Note: the PDK is modified. The flow below ran on ASAP7 with modified .lib files, in which the cells' delays, pin capacitances and power were randomly rescaled. The results are therefore not those of the original ASAP7. The other PDK files (.lef, .gds, wire RC) are unchanged.

### config.mk
export PLATFORM = asap7
export DESIGN_NAME = mips_cpu_muldiv
export DESIGN_NICKNAME = d
export VERILOG_FILES = /design/src/rtl/mips_cpu_pkg.sv /design/src/rtl/mips_cpu_divstep.sv /design/src/rtl/mips_cpu_muldiv.sv
export SDC_FILE = /design/constraint.sdc
export NUM_CORES = 1
export LEC_CHECK = 0
export ABC_CLOCK_PERIOD_IN_PS = 935
export BC_NLDM_LIB_FILES = /design/modified/asap7sc7p5t_AO_RVT_FF_nldm_211120.lib /design/modified/asap7sc7p5t_INVBUF_RVT_FF_nldm_220122.lib /design/modified/asap7sc7p5t_OA_RVT_FF_nldm_211120.lib /design/modified/asap7sc7p5t_SIMPLE_RVT_FF_nldm_211120.lib /design/modified/asap7sc7p5t_SEQ_RVT_FF_nldm_220123.lib
export BUFFER_PORTS_ARGS = -buffer_cell BUFx2_ASAP7_75t_R
export CAP_MARGIN = 25
export CORE_ASPECT_RATIO = 2
export CORE_UTILIZATION = 37
export CORNER = BC
export DETAILED_ROUTE_END_ITERATION = 6
export PLACE_DENSITY_LB_ADDON = 0.05
export SLEW_MARGIN = 10
export SYNTH_ARGS = -nofsm -noshare
export SYNTH_HDL_FRONTEND = slang
export SYNTH_HIERARCHICAL = 1
export SYNTH_MINIMUM_KEEP_SIZE = 0
export SYNTH_SLANG_ARGS = --single-unit
### constraint.sdc
# times in ps, capacitances in fF
create_clock -name clk -period 935 [get_ports clk]
set_input_delay 140.25 -clock clk [delete_from_list [all_inputs] [get_ports clk]]
set_output_delay 140.25 -clock clk [all_outputs]
set_load 2 [all_outputs]
### src/rtl/mips_cpu_pkg.sv
// Shared types for the MIPS CPU slice.
// Holds the multiply/divide unit's op codes, FSM states and latency.
package mips_cpu_pkg;

  localparam int MD_DW      = 32;
  localparam int MD_LATENCY = MD_DW + 2;

  typedef enum logic [1:0] {
    MD_MULT  = 2'b00,
    MD_MULTU = 2'b01,
    MD_DIV   = 2'b10,
    MD_DIVU  = 2'b11
  } md_op_t;

  typedef enum logic [1:0] {
    IDLE = 2'b00,
    CALC = 2'b01,
    FIX  = 2'b10,
    DONE = 2'b11
  } md_state_t;

endpackage

### src/rtl/mips_cpu_divstep.sv
// One restoring-division step.
// Shifts in the next dividend bit and subtracts the divisor if it fits.
module mips_cpu_divstep #(
  parameter int DW = 32
) (
  input  logic [DW-1:0] rem,
  input  logic          bit_in,
  input  logic [DW-1:0] divisor,
  output logic [DW-1:0] rem_next,
  output logic          q
);

  logic [DW-1:0] trial_lo;
  logic [DW:0]   diff;

  assign trial_lo = {rem[DW-2:0], bit_in};
  assign diff     = {1'b0, trial_lo} - {1'b0, divisor};

  // rem < divisor holds, so a set rem msb means the trial always fits
  assign q        = rem[DW-1] | ~diff[DW];
  assign rem_next = q ? diff[DW-1:0] : trial_lo;

endmodule

### src/rtl/mips_cpu_muldiv.sv
// Iterative Hi/Lo multiply/divide unit for MULT/MULTU/DIV/DIVU.
// Magnitude shift-add or restoring divide, then one sign-fix cycle.
module mips_cpu_muldiv
  import mips_cpu_pkg::*;
#(
  parameter int DW = 32
) (
  input  logic          clk,
  input  logic          rst,
  input  logic          start,
  input  md_op_t        op,
  input  logic [DW-1:0] a,
  input  logic [DW-1:0] b,
  input  logic          abort,
  output logic          busy,
  output logic          done,
  output logic [DW-1:0] hi,
  output logic [DW-1:0] lo
);

  localparam int CW = $clog2(DW);

  md_state_t       state, state_next;
  md_op_t          op_q;
  logic [2*DW-1:0] acc, acc_next, fix;
  logic [DW-1:0]   operand, raw_a;
  logic [DW-1:0]   a_mag, b_mag;
  logic [CW-1:0]   cnt;
  logic            neg_q, neg_r, div0;
  logic            is_signed, is_div, accept;
  logic [DW:0]     sum;
  logic [DW-1:0]   rem_next;
  logic            q_bit;

  assign is_signed = (op == MD_MULT) || (op == MD_DIV);
  assign is_div    = (op == MD_DIV) || (op == MD_DIVU);
  assign accept    = start && !abort && (state == IDLE);

  assign a_mag = (is_signed && a[DW-1]) ? -a : a;
  assign b_mag = (is_signed && b[DW-1]) ? -b : b;

  assign busy = (state != IDLE);
  assign done = (state == DONE);

  always_ff @(posedge clk) begin
    if (rst) state <= IDLE;
    else     state <= state_next;
  end

  always_comb begin
    state_next = state;
    unique case (state)
      IDLE: if (accept) state_next = CALC;
      CALC: begin
        if (abort)          state_next = IDLE;
        else if (cnt == '0) state_next = FIX;
      end
      FIX:  state_next = abort ? IDLE : DONE;
      DONE: state_next = IDLE;
      default: state_next = IDLE;
    endcase
  end

  mips_cpu_divstep #(.DW(DW)) u_divstep (
    .rem      (acc[2*DW-1:DW]),
    .bit_in   (acc[DW-1]),
    .divisor  (operand),
    .rem_next (rem_next),
    .q        (q_bit)
  );

  // Multiply adds into the upper half; the multiplier shifts out LSB first
  assign sum = {1'b0, acc[2*DW-1:DW]} + (acc[0] ? {1'b0, operand} : '0);

  always_comb begin
    acc_next = {sum, acc[DW-1:1]};
    if (op_q == MD_DIV || op_q == MD_DIVU)
      acc_next = {rem_next, acc[DW-2:0], q_bit};
  end

  always_comb begin
    fix = acc;
    unique case (1'b1)
      (op_q == MD_MULT || op_q == MD_MULTU): begin
        if (neg_q) fix = -acc;
      end
      div0: fix = {raw_a, {DW{1'b1}}};
      default: begin
        if (neg_q) fix[DW-1:0]    = -acc[DW-1:0];
        if (neg_r) fix[2*DW-1:DW] = -acc[2*DW-1:DW];
      end
    endcase
  end

  always_ff @(posedge clk) begin
    if (rst) begin
      op_q    <= MD_MULT;
      acc     <= '0;
      operand <= '0;
      raw_a   <= '0;
      cnt     <= '0;
      neg_q   <= 1'b0;
      neg_r   <= 1'b0;
      div0    <= 1'b0;
      hi      <= '0;
      lo      <= '0;
    end else begin
      unique case (state)
        IDLE: begin
          if (accept) begin
            op_q    <= op;
            raw_a   <= a;
            cnt     <= CW'(DW - 1);
            neg_q   <= is_signed & (a[DW-1] ^ b[DW-1]);
            neg_r   <= is_signed & a[DW-1];
            div0    <= is_div & (b == '0);
            acc     <= {{DW{1'b0}}, is_div ? a_mag : b_mag};
            operand <= is_div ? b_mag : a_mag;
          end
        end
        CALC: begin
          acc <= acc_next;
          cnt <= cnt - 1'b1;
        end
        FIX: begin
          if (!abort) begin
            hi <= fix[2*DW-1:DW];
            lo <= fix[DW-1:0];
          end
        end
        default: ;
      endcase
    end
  end

endmodule

### asap7_excerpts/config.mk
# Excerpt of asap7/config.mk
# A value set with ?= is a default, which the design's own settings replace.
export DONT_USE_CELLS          = *x1p*_ASAP7* *xp*_ASAP7*
export DONT_USE_CELLS          += SDF* ICG*
export IO_PLACER_H             ?= M4
export IO_PLACER_V             ?= M5
export PLACE_DENSITY ?= 0.60
export MIN_ROUTING_LAYER       ?= M2
export MIN_CLK_ROUTING_LAYER   ?= M4
export MAX_ROUTING_LAYER       ?= M7
### asap7_excerpts/tech.lef
# Excerpt of asap7/lef/asap7_tech_1x_201209.lef
LAYER M2
  TYPE ROUTING ;
  DIRECTION HORIZONTAL ;
  WIDTH 0.018 ;
  PITCH 0.045 0.036 ;
END M2
LAYER M3
  TYPE ROUTING ;
  DIRECTION VERTICAL ;
  PITCH 0.036 ;
  WIDTH 0.018 ;
END M3
LAYER M4
  TYPE ROUTING ;
  DIRECTION HORIZONTAL ;
  PITCH 0.048 ;
  WIDTH 0.024 ;
END M4
LAYER M5
  TYPE ROUTING ;
  DIRECTION VERTICAL ;
  PITCH 0.048 ;
  WIDTH 0.024 ;
END M5
LAYER M6
  TYPE ROUTING ;
  DIRECTION HORIZONTAL ;
  PITCH 0.064 ;
  WIDTH 0.032 ;
END M6
LAYER M7
  TYPE ROUTING ;
  DIRECTION VERTICAL ;
  PITCH 0.064 ;
  WIDTH 0.032 ;
  TYPE ROUTING ;
  DIRECTION VERTICAL ;
END M7
# Excerpt of asap7/lef/asap7sc7p5t_28_R_1x_220121a.lef
SITE asap7sc7p5t
  CLASS CORE ;
  SIZE 0.054 BY 0.270 ;
END asap7sc7p5t
### asap7_excerpts/setRC.tcl
# Excerpt of asap7/setRC.tcl
# Resistance in kohm and capacitance in fF, per um of wire. Final timing uses extracted values instead.
set_layer_rc -layer M2 -resistance 4.62311E-02 -capacitance 1.84542E-01
set_layer_rc -layer M3 -resistance 3.63251E-02 -capacitance 1.53955E-01
set_layer_rc -layer M4 -resistance 2.03083E-02 -capacitance 1.89434E-01
set_layer_rc -layer M5 -resistance 1.93005E-02 -capacitance 1.71593E-01
set_layer_rc -layer M6 -resistance 1.18619E-02 -capacitance 1.76146E-01
set_layer_rc -layer M7 -resistance 1.25311E-02 -capacitance 1.47030E-01
set_wire_rc -signal -resistance 3.23151E-02 -capacitance 1.73323E-01
set_wire_rc -clock -resistance 5.13971E-02 -capacitance 1.44549E-01
### asap7_excerpts/modified/cells.lib
/* modified .lib: these are not the original PDK's values */
/* An excerpt, not the whole library; the values are the modified ones that the flow read. It holds,
   for a selection of cell families, the type with the most total area after synthesis (run 1). It
   also covers part of the worst setup path after synthesis (run 1). Some of that path's arcs have
   their delay table, with only the index points near the path's slews and loads. Where several
   tables fit an arc's edges, the slowest sets its delay; tables that set no delay on this path are
   left out. Further tables are examples, with their first few index points only. Units and nominal
   conditions, the same in each file, are given once. Everything else is left out. */
/* /design/modified/asap7sc7p5t_AO_RVT_FF_nldm_211120.lib (modified) */
library (asap7sc7p5t_AO_RVT_FF_nldm_211120) {
  delay_model : table_lookup;
  capacitive_load_unit (1,ff);
  leakage_power_unit : "1pW";
  time_unit : "1ps";
  voltage_unit : "1V";
  input_threshold_pct_fall : 50;
  input_threshold_pct_rise : 50;
  nom_voltage : 0.77;
  output_threshold_pct_fall : 50;
  output_threshold_pct_rise : 50;
  slew_lower_threshold_pct_fall : 10;
  slew_lower_threshold_pct_rise : 10;
  slew_upper_threshold_pct_fall : 90;
  slew_upper_threshold_pct_rise : 90;
  lu_table_template (delay_template_7x7_x1) {
    variable_1 : input_net_transition;
    variable_2 : total_output_net_capacitance;
  }
  cell (AO21x1_ASAP7_75t_R) {
    area : 0.08748;
    leakage_power () {
      value : 101.699;
    }
    pin (Y) {
      direction : output;
      function : "(A1 * A2) + (B)";
    }
    pin (A1) {
      direction : input;
      capacitance : 0.73781;
    }
    pin (A2) {
      direction : input;
      capacitance : 0.754666;
    }
    pin (B) {
      direction : input;
      capacitance : 0.755011;
    }
  }
  cell (AO21x2_ASAP7_75t_R) {
    area : 0.10206;
    pin (Y) {
      direction : output;
      function : "(A1 * A2) + (B)";
      timing () {
        related_pin : "A2";
        timing_sense : positive_unate;
        timing_type : combinational;
        cell_fall (delay_template_7x7_x1) {
          index_1 ("10, 20, 40");
          index_2 ("1.44, 2.88");
          values ( \
            "19.3256, 21.9712", \
            "22.585, 25.195", \
            "27.6724, 30.3974" \
          );
        }
      }
    }
    pin (A1) {
      direction : input;
      capacitance : 0.737366;
    }
    pin (A2) {
      direction : input;
      capacitance : 0.756314;
    }
    pin (B) {
      direction : input;
      capacitance : 0.756615;
    }
  }
}
/* /design/modified/asap7sc7p5t_INVBUF_RVT_FF_nldm_220122.lib (modified) */
library (asap7sc7p5t_INVBUF_RVT_FF_nldm_211120) {
  lu_table_template (delay_template_7x7_x1) {
    variable_1 : input_net_transition;
    variable_2 : total_output_net_capacitance;
  }
  cell (BUFx2_ASAP7_75t_R) {
    area : 0.0729;
    leakage_power () {
      value : 113.942;
    }
    pin (Y) {
      direction : output;
      function : "A";
    }
    pin (A) {
      direction : input;
      capacitance : 0.461634;
    }
  }
  cell (BUFx6f_ASAP7_75t_R) {
    area : 0.1458;
    pin (Y) {
      direction : output;
      function : "A";
      timing () {
        related_pin : "A";
        timing_sense : positive_unate;
        timing_type : combinational;
        cell_fall (delay_template_7x7_x1) {
          index_1 ("10, 20, 40");
          index_2 ("2.88, 5.76, 11.52");
          values ( \
            "11.2267, 12.5866, 14.9058", \
            "13.8101, 15.1911, 17.4678", \
            "17.5179, 18.9756, 21.3578" \
          );
        }
      }
    }
    pin (A) {
      direction : input;
      capacitance : 1.06653;
    }
  }
  cell (INVx1_ASAP7_75t_R) {
    area : 0.04374;
    leakage_power () {
      value : 39.1394;
    }
    pin (Y) {
      direction : output;
      function : "!A";
      timing () {
        related_pin : "A";
        timing_sense : negative_unate;
        timing_type : combinational;
        cell_fall (delay_template_7x7_x1) {
          index_1 ("10, 20, 40, 80");
          index_2 ("1.44, 2.88");
          values ( \
            "8.65101, 12.393", \
            "11.0746, 15.6512", \
            "14.1882, 20.3768", \
            "18.0122, 26.1829" \
          );
        }
      }
    }
    pin (A) {
      direction : input;
      capacitance : 0.608507;
    }
  }
}
/* /design/modified/asap7sc7p5t_OA_RVT_FF_nldm_211120.lib (modified) */
library (asap7sc7p5t_OA_RVT_FF_nldm_211120) {
  lu_table_template (delay_template_7x7_x1) {
    variable_1 : input_net_transition;
    variable_2 : total_output_net_capacitance;
  }
  power_lut_template (power_template_7x7_x1) {
    variable_1 : input_transition_time;
    variable_2 : total_output_net_capacitance;
  }
  cell (OA211x2_ASAP7_75t_R) {
    area : 0.11664;
    leakage_power () {
      value : 188.976;
    }
    pin (Y) {
      direction : output;
      function : "(A1 * B * C) + (A2 * B * C)";
      timing () {
        related_pin : "A1";
        timing_sense : positive_unate;
        timing_type : combinational;
        cell_rise (delay_template_7x7_x1) {
          index_1 ("5, 10, 20");
          index_2 ("1.44, 2.88, 5.76");
          values ( \
            "15.1, 17.3499, 21.0659", \
            "16.2074, 18.3826, 22.1165", \
            "18.3394, 20.5675, 24.2873" \
          );
        }
      }
      internal_power () {
        related_pin : "C";
        when : "(!A1 * A2 * B)";
        rise_power (power_template_7x7_x1) {
          index_1 ("5, 10");
          index_2 ("1.44, 2.88");
          values ( \
            "0.302339, 0.310242", \
            "0.299535, 0.307171" \
          );
        }
      }
    }
    pin (A1) {
      direction : input;
      capacitance : 0.606106;
    }
    pin (A2) {
      direction : input;
      capacitance : 0.638869;
    }
    pin (B) {
      direction : input;
      capacitance : 0.489459;
    }
    pin (C) {
      direction : input;
      capacitance : 0.500932;
    }
  }
}
/* /design/modified/asap7sc7p5t_SIMPLE_RVT_FF_nldm_211120.lib (modified) */
library (asap7sc7p5t_SIMPLE_RVT_FF_nldm_250407) {
  lu_table_template (delay_template_7x7) {
    variable_1 : input_net_transition;
    variable_2 : total_output_net_capacitance;
  }
  power_lut_template (power_template_7x7) {
    variable_1 : input_transition_time;
    variable_2 : total_output_net_capacitance;
  }
  cell (AND2x2_ASAP7_75t_R) {
    area : 0.08748;
    cell_leakage_power : 83.1644;
    leakage_power () {
      value : 83.1644;
    }
    pin (Y) {
      direction : output;
      function : "(A * B)";
      timing () {
        related_pin : "A";
        timing_sense : positive_unate;
        timing_type : combinational;
        cell_rise (delay_template_7x7) {
          index_1 ("5, 10, 20");
          index_2 ("1.44, 2.88");
          values ( \
            "10.7017, 12.5341", \
            "11.416, 13.2467", \
            "12.6908, 14.5312" \
          );
        }
      }
    }
    pin (A) {
      direction : input;
      capacitance : 0.559872;
    }
    pin (B) {
      direction : input;
      capacitance : 0.571241;
    }
  }
  cell (FAx1_ASAP7_75t_R) {
    area : 0.20412;
    pin (CON) {
      direction : output;
      function : "(!A * !B) + (!A * !CI) + (!B * !CI)";
      timing () {
        related_pin : "B";
        timing_sense : negative_unate;
        timing_type : combinational;
        when : "(!A * CI)";
        cell_rise (delay_template_7x7) {
          index_1 ("5, 10, 20");
          index_2 ("1.44, 2.88");
          values ( \
            "18.0655, 25.2453", \
            "19.399, 26.6335", \
            "22.2304, 29.5169" \
          );
        }
      }
    }
    pin (SN) {
      direction : output;
      function : "(A * B * !CI) + (A * !B * CI) + (!A * B * CI) + (!A * !B * !CI)";
    }
    pin (A) {
      direction : input;
      capacitance : 1.75722;
    }
    pin (B) {
      direction : input;
      capacitance : 1.9281;
    }
    pin (CI) {
      direction : input;
      capacitance : 1.42011;
    }
  }
  cell (MAJx2_ASAP7_75t_R) {
    area : 0.13122;
    cell_leakage_power : 172.098;
    leakage_power () {
      value : 172.098;
    }
    pin (Y) {
      direction : output;
      function : "(A * B) + (A * C) + (B * C)";
    }
    pin (A) {
      direction : input;
      capacitance : 0.567677;
    }
    pin (B) {
      direction : input;
      capacitance : 1.0756;
    }
    pin (C) {
      direction : input;
      capacitance : 0.926272;
    }
  }
  cell (NAND2x1_ASAP7_75t_R) {
    area : 0.08748;
    cell_leakage_power : 112.455;
    leakage_power () {
      value : 112.455;
    }
    pin (Y) {
      direction : output;
      function : "(!A) + (!B)";
    }
    pin (A) {
      direction : input;
      capacitance : 1.14372;
    }
    pin (B) {
      direction : input;
      capacitance : 1.14538;
    }
  }
  cell (NAND3x1_ASAP7_75t_R) {
    area : 0.16038;
    pin (Y) {
      direction : output;
      function : "(!A) + (!B) + (!C)";
      timing () {
        related_pin : "C";
        timing_sense : negative_unate;
        timing_type : combinational;
        cell_rise (delay_template_7x7) {
          index_1 ("10, 20");
          index_2 ("0.72, 1.44");
          values ( \
            "12.5021, 14.5585", \
            "15.8824, 17.9823" \
          );
        }
      }
    }
    pin (A) {
      direction : input;
      capacitance : 1.50592;
    }
    pin (B) {
      direction : input;
      capacitance : 1.46488;
    }
    pin (C) {
      direction : input;
      capacitance : 1.41341;
    }
  }
  cell (NOR2x1_ASAP7_75t_R) {
    area : 0.08748;
    cell_leakage_power : 77.0665;
    leakage_power () {
      value : 77.0665;
    }
    pin (Y) {
      direction : output;
      function : "(!A * !B)";
      timing () {
        related_pin : "A";
        timing_sense : negative_unate;
        timing_type : combinational;
        cell_rise (delay_template_7x7) {
          index_1 ("5, 10");
          index_2 ("0.72, 1.44");
          values ( \
            "7.96274, 10.1797", \
            "9.39302, 11.6807" \
          );
        }
      }
    }
    pin (A) {
      direction : input;
      capacitance : 0.958707;
    }
    pin (B) {
      direction : input;
      capacitance : 0.971687;
    }
  }
  cell (OR2x2_ASAP7_75t_R) {
    area : 0.08748;
    pin (Y) {
      direction : output;
      function : "(A) + (B)";
      timing () {
        related_pin : "B";
        timing_sense : positive_unate;
        timing_type : combinational;
        cell_fall (delay_template_7x7) {
          index_1 ("10, 20");
          index_2 ("1.44, 2.88");
          values ( \
            "13.9954, 15.9322", \
            "16.3885, 18.3144" \
          );
        }
      }
    }
    pin (A) {
      direction : input;
      capacitance : 0.499484;
    }
    pin (B) {
      direction : input;
      capacitance : 0.497677;
    }
  }
  cell (OR3x1_ASAP7_75t_R) {
    area : 0.08748;
    cell_leakage_power : 63.3418;
    leakage_power () {
      value : 63.3418;
    }
    pin (Y) {
      direction : output;
      function : "(A) + (B) + (C)";
    }
    pin (A) {
      direction : input;
      capacitance : 0.568715;
    }
    pin (B) {
      direction : input;
      capacitance : 0.533473;
    }
    pin (C) {
      direction : input;
      capacitance : 0.562253;
    }
  }
  cell (XNOR2x2_ASAP7_75t_R) {
    area : 0.16038;
    cell_leakage_power : 260.877;
    leakage_power () {
      value : 260.877;
    }
    pin (Y) {
      direction : output;
      function : "(A * B) + (!A * !B)";
      timing () {
        related_pin : "A";
        timing_sense : non_unate;
        timing_type : combinational;
        cell_rise (delay_template_7x7) {
          index_1 ("5, 10");
          index_2 ("1.44, 2.88, 5.76");
          values ( \
            "15.5515, 17.252, 20.3051", \
            "16.418, 18.1226, 21.1727" \
          );
        }
      }
      internal_power () {
        related_pin : "B";
        rise_power (power_template_7x7) {
          index_1 ("5, 10, 20");
          index_2 ("1.44, 2.88, 5.76");
          values ( \
            "1.67845, 1.70494, 1.72742", \
            "1.66242, 1.68732, 1.71117", \
            "1.6527, 1.6781, 1.70217" \
          );
        }
      }
    }
    pin (A) {
      direction : input;
      capacitance : 0.930726;
    }
    pin (B) {
      direction : input;
      capacitance : 0.872332;
    }
  }
}
/* /design/modified/asap7sc7p5t_SEQ_RVT_FF_nldm_220123.lib (modified) */
library (asap7sc7p5t_SEQ_RVT_FF_nldm_220123) {
  lu_table_template (delay_template_7x7) {
    variable_1 : input_net_transition;
    variable_2 : total_output_net_capacitance;
  }
  power_lut_template (passive_power_template_7x1) {
    variable_1 : input_transition_time;
  }
  cell (DFFHQNx1_ASAP7_75t_R) {
    area : 0.2916;
    leakage_power () {
      value : 152.205;
    }
    pin (QN) {
      direction : output;
      function : "IQN";
      timing () {
        related_pin : "CLK";
        timing_sense : non_unate;
        timing_type : rising_edge;
        cell_fall (delay_template_7x7) {
          index_1 ("5, 10, 20");
          index_2 ("0.72, 1.44, 2.88");
          values ( \
            "34.1543, 37.9363, 44.0594", \
            "35.7708, 39.5561, 45.6807", \
            "38.6487, 42.4351, 48.5532" \
          );
        }
      }
    }
    pin (CLK) {
      direction : input;
      capacitance : 0.50113;
      internal_power () {
        when : "(!D * !QN)";
        fall_power (passive_power_template_7x1) {
          index_1 ("5, 10");
          values ( \
            "0.751836, 0.745767" \
          );
        }
      }
    }
    pin (D) {
      direction : input;
      capacitance : 0.596496;
    }
    ff (IQN,IQNN) {
      clocked_on : "CLK";
      next_state : "!D";
    }
  }
}
The following results are with the modified .lib, not the original.
Cells and area after synthesis (run 1), for the excerpt's cell types
{"cell_type": "DFFHQNx1", "count": 203, "total_area_um2": 59.195}
{"cell_type": "XNOR2x2", "count": 258, "total_area_um2": 41.378}
{"cell_type": "OA211x2", "count": 176, "total_area_um2": 20.529}
{"cell_type": "AO21x1", "count": 176, "total_area_um2": 15.396}
{"cell_type": "BUFx2", "count": 205, "total_area_um2": 14.944}
{"cell_type": "NAND2x1", "count": 150, "total_area_um2": 13.122}
{"cell_type": "AND2x2", "count": 135, "total_area_um2": 11.810}
{"cell_type": "INVx1", "count": 237, "total_area_um2": 10.366}
{"cell_type": "OR3x1", "count": 116, "total_area_um2": 10.148}
{"cell_type": "NOR2x1", "count": 115, "total_area_um2": 10.060}
{"cell_type": "MAJx2", "count": 56, "total_area_um2": 7.348}
{"cell_type": "OR2x2", "count": 81, "total_area_um2": 7.086}
{"cell_type": "NAND3x1", "count": 6, "total_area_um2": 0.962}
{"cell_type": "BUFx6f", "count": 6, "total_area_um2": 0.875}
{"cell_type": "AO21x2", "count": 5, "total_area_um2": 0.510}
{"cell_type": "FAx1", "count": 2, "total_area_um2": 0.408}
{"cell_type": "other types (35)", "count": 717, "total_area_um2": 87.830}
{"cell_type": "all cells", "count": 2644, "total_area_um2": 311.968}

Slew, load and delay along the worst setup path after synthesis (run 1)
OpenSTA, ideal clock, no wires.
{"block": "synth_path_start", "path_type": "reg-to-reg", "launch_clk_at_ps": 0.0}
{"cell_type": "DFFHQNx1", "pins": "CLK -> QN", "edges": "rise -> fall", "in_slew_ps": 0.0, "fanout": 1, "load_fF": 1.06, "arc_delay_ps": 34.3, "t_out_ps": 34.3}
{"cell_type": "BUFx6f", "pins": "A -> Y", "edges": "fall -> fall", "in_slew_ps": 15.9, "fanout": 8, "load_fF": 8.12, "arc_delay_ps": 15.1, "t_out_ps": 49.4}
{"cell_type": "BUFx12f", "pins": "A -> Y", "edges": "fall -> fall", "in_slew_ps": 8.8, "fanout": 10, "load_fF": 9.66, "arc_delay_ps": 12.3, "t_out_ps": 61.7}
{"cell_type": "BUFx12f", "pins": "A -> Y", "edges": "fall -> fall", "in_slew_ps": 7.1, "fanout": 10, "load_fF": 9.03, "arc_delay_ps": 11.7, "t_out_ps": 73.4}
{"cell_type": "BUFx3", "pins": "A -> Y", "edges": "fall -> fall", "in_slew_ps": 6.8, "fanout": 10, "load_fF": 8.32, "arc_delay_ps": 16.1, "t_out_ps": 89.5}
{"cell_type": "BUFx2", "pins": "A -> Y", "edges": "fall -> fall", "in_slew_ps": 14.1, "fanout": 10, "load_fF": 6.83, "arc_delay_ps": 19.8, "t_out_ps": 109.4}
{"cell_type": "BUFx3", "pins": "A -> Y", "edges": "fall -> fall", "in_slew_ps": 16.7, "fanout": 10, "load_fF": 7.02, "arc_delay_ps": 17.8, "t_out_ps": 127.2}
{"cell_type": "BUFx3", "pins": "A -> Y", "edges": "fall -> fall", "in_slew_ps": 12.5, "fanout": 10, "load_fF": 7.88, "arc_delay_ps": 17.4, "t_out_ps": 144.6}
{"cell_type": "BUFx2", "pins": "A -> Y", "edges": "fall -> fall", "in_slew_ps": 13.6, "fanout": 10, "load_fF": 7.78, "arc_delay_ps": 20.7, "t_out_ps": 165.2}
{"cell_type": "OR2x2", "pins": "B -> Y", "edges": "fall -> fall", "in_slew_ps": 18.6, "fanout": 1, "load_fF": 1.93, "arc_delay_ps": 16.7, "t_out_ps": 182.0}
{"cell_type": "FAx1", "pins": "B -> CON", "edges": "fall -> rise", "in_slew_ps": 7.6, "fanout": 2, "load_fF": 1.48, "arc_delay_ps": 19.0, "t_out_ps": 200.9}
{"cell_type": "INVx1", "pins": "A -> Y", "edges": "rise -> fall", "in_slew_ps": 32.5, "fanout": 4, "load_fF": 2.61, "arc_delay_ps": 17.6, "t_out_ps": 218.5}
{"cell_type": "AO21x1", "pins": "A2 -> Y", "edges": "fall -> fall", "in_slew_ps": 21.8, "fanout": 1, "load_fF": 0.64, "arc_delay_ps": 18.8, "t_out_ps": 237.3}
{"cell_type": "AO221x1", "pins": "C -> Y", "edges": "fall -> fall", "in_slew_ps": 7.6, "fanout": 2, "load_fF": 1.07, "arc_delay_ps": 24.4, "t_out_ps": 261.7}
{"cell_type": "AO32x2", "pins": "B2 -> Y", "edges": "fall -> fall", "in_slew_ps": 11.3, "fanout": 5, "load_fF": 3.94, "arc_delay_ps": 34.7, "t_out_ps": 296.4}
{"cell_type": "AO21x1", "pins": "A1 -> Y", "edges": "fall -> fall", "in_slew_ps": 17.9, "fanout": 2, "load_fF": 1.13, "arc_delay_ps": 20.6, "t_out_ps": 317.0}
{"cell_type": "AO221x2", "pins": "B2 -> Y", "edges": "fall -> fall", "in_slew_ps": 9.9, "fanout": 3, "load_fF": 2.65, "arc_delay_ps": 29.8, "t_out_ps": 346.8}
{"cell_type": "AO21x2", "pins": "A2 -> Y", "edges": "fall -> fall", "in_slew_ps": 14.4, "fanout": 3, "load_fF": 2.84, "arc_delay_ps": 23.3, "t_out_ps": 370.1}
{"cell_type": "NAND3x1", "pins": "C -> Y", "edges": "fall -> rise", "in_slew_ps": 12.4, "fanout": 1, "load_fF": 0.62, "arc_delay_ps": 13.0, "t_out_ps": 383.1}
{"cell_type": "AO32x1", "pins": "A3 -> Y", "edges": "rise -> rise", "in_slew_ps": 14.6, "fanout": 1, "load_fF": 0.60, "arc_delay_ps": 19.2, "t_out_ps": 402.4}
{"block": "synth_capture", "t_arrival_ps": 402.4, "t_required_ps": 918.6, "setup_slack_ps": 516.3}

The following results are with the modified .lib, not the original.
==> summary.md, run 1 <==
| Metric | Value |
|---|---|
| Status | `complete, no violations` |
| RSZ-0062 raised after global routing | `no` |
| Post-Route Setup TNS | `0 ps` |
| MaxCap Viol Count | `0` |
| Clock skew | `7.30 ps` |
| ANT cells | `0` |
| Initial DRT Pass Iterations | `4` |
| CP Launch Type | `flip-flop` |
| Worst-path maximum fanout | `33` |
| Worst min path class | `flip-flop to flip-flop` |
| I/O pin count | `136` |
| Setup Fix Bufs, Post-CTS | `0` |
| Crit-path cells | `INVx1 > INVx1 > FAx1 > MAJx2 > MAJx2 > AOI211x1 > OA21x2 > OA211x2 > OA31x2 > OA21x2 > NOR2x1 > XOR2x2 > AND2x2 > AO21x1 > AOI22x1 > NOR2x1` |
| CTS root buffer | `BUFx8` |
| DR vias | `25100` |
| CTS resizes | `0` |
| GPL Wtd Cong | `0.604` |
| Pwr per Cell Area | `3300 nW/µm²` |
| Critical path type | `flip-flop to flip-flop` |
| WP data arrival | `480 ps` |
| Post-Syn Area | `312 µm²` |
| Max clock buf depth | `3` |
| Worst Setup SP | `acc[32]` |
| Clock slew at reported path FFs | `20 ps` |
| Vias in the first global route | `22100` |
| CP max-delay cell | `DFFHQNx1` |
| Library cells used by synthesis | `51` |
| Vias per cell | `8.70` |
| CTS Hold Bufs | `0` |
| DR iter-0 viols | `639` |
| First-pass GRT wire length | `14.9 mm` |
| Layout area overhead | `2.65%` |
| CP top delay family | `compound AO/OA/AOI/OAI gates` |
| Htree depth | `1` |
| M3 Wirelength | `6.23 mm` |
| Post-DP HPWL | `8.30 mm` |
| Seq/Total Area, Yosys | `0.190` |
| Final setup fails | `0` |
| Synth top area share | `0.190` |
| Max Freq | `2.26 GHz` |
| Avg Cell Area, Syn | `0.118 µm²` |
| Synthesis-stage register bit count | `203` |
| Largest family of logic cells by synthesized area | `compound AO/OA/AOI/OAI gates` |
| Endpoint of the worst hold path | `lo[0]` |
| Worst skew pair latency | `56 ps` |
| TritonCTS clock tree | `done` |
| Post-route ant nets | `0` |
| Worst-margin pin slew | `276 ps` |
| Final slew viol count | `0` |
| Period utilisation layout | `0.473` |
| Die area | `970 µm²` |
| Ys flop type | `DFFHQNx1` |
| Compound-cell area share of the yosys netlist | `0.287` |
| Largest net degree at the start of global routing | `116` |
| Reg-to-reg slack, setup | `492 ps` |
| Peak supply drop | `1.30 mV` |
| Async set-reset flop share out of synthesis | `0` |
| Final min period | `443 ps` |
| Static Leak | `306 nW` |
| DRC | `0` |
| Num CTS Buffers | `15` |
| Initial Utilization | `0.374` |
| RR Startpoint | `acc[32]` |
| Rel. slew slack | `0.138` |
| Post-synthesis adder-cell area fraction | `0.0249` |
| Clock sink total | `203` |
| Gate Count Post-Synth | `2644` |
| DIE HEIGHT | `43.1 µm` |
| Critical Path RT | `972 ps` |
| Die span in x | `22.5 µm` |
| GRT Residual Overflow | `0` |
| Area leader, netlist | `DFFHQNx1` |
| Most frequent cell after synthesis | `XNOR2x2` |
| Drt total wl | `10.8 mm` |
| Synth area leaders | `DFFHQNx1 (19%), XNOR2x2 (13%), OA211x2 (6.6%), AO21x1 (4.9%), BUFx2 (4.8%)` |
| XOR/XNOR Fraction of Synth Area | `0.160` |
| Post-synth top cells | `XNOR2x2 (258), INVx1 (237), BUFx2 (205), DFFHQNx1 (203)` |
| Cell Rows | `151` |
| Syn_nets | `2716` |
| Drt wl/cell | `3.74 µm` |
| Hold Crit Depth | `1` |
| Min-delay src | `lo[0]` |
| Simple-gate area share of the yosys netlist | `0.241` |
| Port Buffers | `135` |
| Worst Reg-to-Reg Cells | `16` |
| Share of layout cells above drive strength 1 | `0.426` |
| Total track usage | `0.129` |
| WL M4 | `546 µm` |
| Power, Total | `1.06 mW` |
| Worst Setup End Kind | `flip-flop` |
| Bufs and invs on worst path | `2` |
| Final Hold Fails | `0` |
| Number of nets in the layout | `2647` |
| WL M2 | `3.50 mm` |
| Reg-to-reg endpoint | `acc[36]` |
| Critical path's largest stage delay | `63 ps` |
| Yosys warns | `33` |
| Core area | `834 µm²` |
[report_power, final]
part           switching [mW]  leakage, nW  internal [mW]
clock                   0.139         7.39          0.148
sequential             0.0346         33.7          0.360
combinational           0.163          264          0.213
total                   0.336          306          0.722
[sequential cells by signal (all words and copies together) (netlist names)]
register and cells:
state 2, operand 32, neg_q 1, div0 1
neg_r 1, cnt 5, raw_a 32, op_q 1
hi 32, lo 32, acc 64
[final cells by class]
cell class	count	area, µm²
Clock buffer	17	5.02
Sequential cell	203	59.3
Multi-Input combinational cell	1943	222
Timing Repair Buffer	153	11.9
Inverter	259	11.7
Clock inverter	7	1.20
Fill cell	4289	514
Tap cell	302	8.81
[layer usage]
metal,GRT usage,up-vias,share of wire
M1,-,9109,-
M2,0.242,14600,0.32
M3,0.315,1216,0.58
M4,0.0131,182,0.051
M5,0.0400,2,0.047
M6,0,2,0
M7,0.00114,-,0.00093
[worst register-to-register path: stages, from the launching register on]
cell and delay [ps]:
DFFHQNx1 63, INVx1 33, INVx1 20, FAx1 23, MAJx2 26, MAJx2 23, AOI211x1 18, OA21x2 19
OA211x2 20, OA31x2 20, OA21x2 46, NOR2x1 46, XOR2x2 22, AND2x2 10, AO21x1 15, AOI22x1 12
NOR2x1 13
[logic make-up after synthesis]
family	count (synthesis)
buffers and inverters	498
adders and majority gates	58
DFF	203
AOI/OAI and AO/OA	757
and+or+nand+nor	820
xor gates and xnor gates	308
[per-stage QoR]
stage | area (µm²) | hold slack, ps | utilization | std cells | worst slack (ps)
floorplan | 312 | 42.2 | - | 2644 | 516
global placement | 314 | 43.9 | 0.376 | 2858 | 498
detailed placement | 314 | 43.7 | 0.376 | 2860 | 494
CTS | 320 | 44.6 | 0.384 | 2884 | 496
global route | 320 | 46.7 | 0.384 | 2884 | 481
finish | 320 | 44.0 | 0.384 | 2884 | 492
[placed cells by master (no fill, tap or decap), types with 47 or more instances in the layout]
cell        n
BUFx2     135
INVx1     235
NAND2x1   150
AND3x1     91
OR2x2      81
AOI21x1    47
AO221x1    79
XNOR2x2   258
DFFHQNx1  200
OA211x2   176
MAJx2      56
NOR2x1    115
AO21x1    175
OA21x2    106
AND2x2    135
OR3x1     116
[how the worst max path moves through the flow]
stage	endpoint	slack, ps	depth (start not counted)
after floorplan	acc[55]	516	19
after global placement	acc[40]	498	16
after detailed placement	acc[63]	494	17
after CTS	acc[63]	496	17
after global routing	acc[63]	481	17
final	acc[36]	492	16
No activity file was read; power rests on OpenSTA's default activity.
==> inputs of run 2 (changes only) <==
Settings changed: ABC_CLOCK_PERIOD_IN_PS 935 to 400.
Clock period 935 ps to 400 ps, I/O delays scaled along.
The following results are with the modified .lib, not the original.
==> run 2 against run 1 <==
Cell count up 3.6%. Register-to-register slack worse by 460 ps. Global-route usage up 0.22 points. Worst hold slack worse by 21 ps. Utilization up 1.1 points. Total power up 140%. Fmax up 19%. Non-clock buffer count up 104. First-iteration DRC count down 4.2%. Via count up 1.9%. Largest cell class unchanged. Critical path depth unchanged. Die area unchanged.
==> summary.md, run 2 (synthesis results as in run 1) <==
| Metric | Value |
|---|---|
| Vias per cell | `8.56` |
| Filler Cell Count | `4282` |
| Area of the multi-input gates | `222 µm²` |
| DIE HEIGHT | `43.1 µm` |
| I/O pin count | `136` |
| Die span in x | `22.5 µm` |
| Vias in the first global route | `22500` |
| DRC | `0` |
| Hold slack | `23.1 ps` |
| Final Hold Fails | `0` |
| Period utilisation layout | `0.930` |
| Largest net degree at the start of global routing | `92` |
| TritonCTS clock tree | `done` |
| Most frequent cells in the layout | `XNOR2x2 (258), INVx1 (235), DFFHQNx1 (200), OA211x2 (176), AO21x1 (175)` |
| Pre-CTS setup slack | `32.4 ps` |
| Initial Utilization | `0.374` |
| Commonest non-fill, non-tap cell in the layout | `XNOR2x2` |
| Final setup fails | `0` |
| RSZ-0062 raised after global routing | `no` |
| Internal Power | `1.72 mW` |
| Core area | `834 µm²` |
| Switching power | `0.780 mW` |
| Port Buffers | `135` |
| GPL Wtd Cong | `0.587` |
| WP data arrival | `410 ps` |
| Worst-margin pin slew | `271 ps` |
| Clock slew at reported path FFs | `18 ps` |
| Setup Fix Bufs, Post-CTS | `0` |
| ANT cells | `0` |
| Post-DP HPWL | `8.60 mm` |
| Status | `complete, no violations` |
| Final worst slack | `27.9 ps` |
| MaxCap Viol Count | `0` |
| Logic gate share of total power | `0.371` |
| Die area | `970 µm²` |
| CP Launch Type | `flip-flop` |
| Clock skew | `6.20 ps` |
| Drt wl/cell | `3.65 µm` |
| CTS Hold Bufs | `0` |
| Max clock buf depth | `3` |
| Layout area overhead | `5.65%` |
| Clock Power Share | `0.272` |
| Total track usage | `0.131` |
| Initial DRT Pass Iterations | `4` |
| Worst skew pair latency | `54 ps` |
| Number of nets in the layout | `2751` |
| Power, Total | `2.50 mW` |
| Final min period | `372 ps` |
| Rel. slew slack | `0.155` |
| Final slew viol count | `0` |
| DR iter-0 viols | `612` |
| Worst min path class | `input port to flip-flop` |
| Drt total wl | `10.9 mm` |
| Sw Share | `0.312` |
| Pwr per Cell Area | `7570 nW/µm²` |
| Htree depth | `1` |
| Static Leak | `323 nW` |
| Critical path type | `flip-flop to flip-flop` |
| Max Freq | `2.69 GHz` |
| Reg power frac | `0.356` |
| Post-route ant nets | `0` |
| Fin util | `0.395` |
| DR vias | `25600` |
| Clock sink total | `203` |
| CTS root buffer | `BUFx8` |
| First-pass GRT wire length | `15.1 mm` |
| Worst Setup End Kind | `flip-flop` |
| Num CTS Buffers | `15` |
| Largest register FFs | `64` |
| Biggest register | `acc` |
| GRT Residual Overflow | `0` |
| Peak supply drop | `3.44 mV` |
| Cell Rows | `151` |
| CTS resizes | `0` |
| Worst-path maximum fanout | `16` |
| Post-Route Setup TNS | `0 ps` |
| Register area | `59.3 µm²` |
| Share of layout cells above drive strength 1 | `0.448` |
| Critical Path RT | `438 ps` |
-- run 2: worst max-delay path, stage by stage, from the launching register on --
cell and delay, ps:
DFFHQNx1 49, INVx1 20, FAx1 24, MAJx2 24, MAJx2 22, AOI211x1 18, OA21x2 19, OA211x2 19
OA31x2 19, OA21x2 27, OR2x2 20, XNOR2x1 12, OAI21x1 8, OR4x1 23, AO21x1 18, AO21x1 21
AOI21x1 9
-- run 2: cell type report --
cell class | instances | share of cell area
multi-input combinational | 1943 | 0.675
sequential | 203 | 0.180
timing repair buffer | 257 | 0.0645
inverter | 259 | 0.0355
tap | 302 | 0.0267
clock buffer | 20 | 0.0167
clock inverter | 4 | 0.00195
-- run 2: path summary, 6_finish.rpt --
kind	cells past startpoint	endpoint	startpoint	slack, ps
worst max register to register	16	acc[63]	operand[1]	28
worst min register to register	1	lo[0]	lo[0]	44
worst max-delay path	16	acc[63]	operand[1]	28
worst min-delay path	2	raw_a[23]	a[23]	23
-- run 2: layer usage --
metal / vias up / global-route usage / routed length [µm]
M6: 0 / 0 / 0
M3: 1352 / 0.328 / 6420
M7: - / 0 / 0
M5: 0 / 0.0294 / 351
M1: 9310 / - / -
M4: 152 / 0.0141 / 601
M2: 14800 / 0.248 / 3550
-- run 2: power groups by stage --
stage          Clock, mW  Combinational (mW)  Sequential, mW
6_report           0.679               0.926           0.889
3_5_place_dp           0               0.917           0.913
4_1_cts            0.685               0.920           0.890
3_3_place_gp           0               0.917           0.912
2_1_floorplan          0               0.822           0.884
5_1_grt            0.706               0.950           0.891
-- run 2: stage by stage --
| step | std cells | instance area, µm² |
|---|---|---|
| 2_1_floorplan | 2644 | 312 |
| 3_3_place_gp | 2963 | 323 |
| 3_5_place_dp | 2963 | 323 |
| 4_1_cts | 2987 | 329 |
| 5_1_grt | 2988 | 330 |
| 6_report | 2988 | 330 |
==> inputs of run 3 (changes only) <==
Settings changed: CORE_UTILIZATION 37 to 45, RECOVER_POWER set to 100.
The following results are with the modified .lib, not the original.
==> run 3 against run 2 <==
Largest power group unchanged. Global-route usage is 1.7 points higher. Worst hold slack improved by 0.17 ps. Critical path type unchanged. Count of clock-buffer cells in the layout is 1 lower.
==> summary.md, run 3 (synthesis results as in run 1) <==
| Metric | Value |
|---|---|
| Share of layout cells above drive strength 1 | `0.446` |
| Die area | `809 µm²` |
| Setup Fix Bufs, Post-CTS | `0` |
| Crit-path cells | `BUFx2 > AND5x1 > AND5x1 > AND5x2 > AND5x2 > AO21x1 > OA21x2 > XNOR2x2 > AO221x1 > OA211x2` |
| Max clock buf depth | `3` |
| Post-Route Setup TNS | `0 ps` |
| Total track usage | `0.148` |
| Vias per cell | `8.60` |
| Sw Share | `0.317` |
| Biggest register | `acc` |
| Period utilisation layout | `0.947` |
| Critical path type | `flip-flop to flip-flop` |
| DR vias | `25400` |
| Min-delay src | `a[4]` |
| Most frequent cells in the layout | `XNOR2x2 (258), INVx1 (235), DFFHQNx1 (200), AO21x1 (176), OA211x2 (176)` |
| Worst-margin pin slew | `272 ps` |
| Final worst slack | `21.3 ps` |
| Logic gate share of total power | `0.374` |
| Initial Utilization | `0.454` |
| Final min period | `379 ps` |
| Area of the multi-input gates | `222 µm²` |
| Inst Count DP | `2928` |
| Largest net degree at the start of global routing | `90` |
| CTS root buffer | `BUFx8` |
| Rel. slew slack | `0.151` |
| GRT Residual Overflow | `0` |
| Clock skew | `5.62 ps` |
| Drt wl/cell | `3.50 µm` |
| Post-route ant nets | `0` |
| Power, Total | `2.46 mW` |
| I/O pin count | `136` |
| WP data arrival | `428 ps` |
| Worst Setup End Kind | `flip-flop` |
| Worst-path maximum fanout | `62` |
| Clock slew at reported path FFs | `10 ps` |
| CTS Hold Bufs | `0` |
| Status | `complete, no violations` |
| Cell Rows | `137` |
| Number of nets in the layout | `2743` |
| Core area | `687 µm²` |
| Final Hold Fails | `0` |
| Worst min path class | `input port to flip-flop` |
| Register area | `59.3 µm²` |
| Worst skew pair latency | `54 ps` |
| DR iter-0 viols | `584` |
| CP max-delay cell | `BUFx2` |
| Vias in the first global route | `22600` |
| Reg power frac | `0.361` |
| Worst Setup SP | `acc[0]` |
| Bufs and invs on worst path | `1` |
| First-pass GRT wire length | `14.5 mm` |
| Fin cells | `2953` |
| Peak supply drop | `3.65 mV` |
| Critical Path RT | `450 ps` |
| Layout area overhead | `4.83%` |
| RSZ-0062 raised after global routing | `no` |
| Die span in x | `20.6 µm` |
| Pre-CTS setup slack | `31.0 ps` |
| CTS resizes | `0` |
| Final setup fails | `0` |
| Largest register FFs | `64` |
| Clock sink total | `203` |
| Switching power | `0.780 mW` |
| Filler Cell Count | `3784` |
| Pwr per Cell Area | `7520 nW/µm²` |
| Post-DP HPWL | `8.12 mm` |
| Clock Power Share | `0.265` |
| Num CTS Buffers | `15` |
| RR Startpoint | `acc[0]` |
| Max Freq | `2.64 GHz` |
| Final slew viol count | `0` |
| Internal Power | `1.68 mW` |
| Critical path's largest stage delay | `60 ps` |
| Htree depth | `1` |
| Port Buffers | `135` |
| Initial DRT Pass Iterations | `5` |
| MaxCap Viol Count | `0` |
| Drt total wl | `10.3 mm` |
| ANT cells | `0` |
| Static Leak | `320 nW` |
| DRC | `0` |
| DIE HEIGHT | `39.2 µm` |
| GPL Wtd Cong | `0.611` |
| TritonCTS clock tree | `done` |
| Commonest non-fill, non-tap cell in the layout | `XNOR2x2` |
| CP top delay family | `simple AND/OR/NAND/NOR gates` |
| CP Launch Type | `flip-flop` |
-- run 3: worst paths after layout --
check                           slack, ps  depth (start not counted)       end
worst max-delay path                   21                         10    hi[11]
worst min-delay path                   23                          2  raw_a[4]
worst max register to register         21                         10    hi[11]
worst min register to register         44                          1     hi[5]
-- run 3: area by class of cell --
class                   count  share of cell area
flip-flops and latches    203               0.181
inverters                 259              0.0358
clock inverters             6             0.00272
well taps                 274              0.0244
repair buffers            249              0.0609
clock buffers              19              0.0150
multi-input cells        1943               0.680
-- run 3: per-layer routing --
| layer | part of all wire | wire length [µm] | global-route usage |
|---|---|---|---|
| M4 | 0.059 | 613 | 0.0175 |
| M5 | 0.053 | 550 | 0.0543 |
| M7 | 0 | 0 | 0 |
| M3 | 0.57 | 5910 | 0.365 |
| M2 | 0.32 | 3270 | 0.272 |
| M6 | 0 | 0 | 0 |
-- run 3: through the flow --
| stage | area [µm²] | hold WS [ps] | util |
|---|---|---|---|
| floorplan | 312 | 42.2 | - |
| global placement | 322 | 43.5 | 0.468 |
| detailed placement | 322 | 43.3 | 0.468 |
| CTS | 327 | 18.6 | 0.477 |
| global route | 327 | 18.9 | 0.476 |
| finish | 327 | 23.2 | 0.476 |
-- run 3: worst register-to-register path, stage by stage, from the launching register on --
cell      delay [ps]
DFFHQNx3          53
BUFx2             61
AND5x1            52
AND5x1            31
AND5x2            32
AND5x2            36
AO21x1            33
OA21x2            17
XNOR2x2           18
AO221x1           23
OA211x2           21
-- run 3: power by group through the flow --
stage	Combinational, mW	Clock (mW)	Sequential [mW]
2_1_floorplan	0.822	0	0.884
3_3_place_gp	0.907	0	0.911
3_5_place_dp	0.909	0	0.911
4_1_cts	0.912	0.653	0.889
5_1_grt	0.940	0.674	0.889
6_report	0.920	0.652	0.888
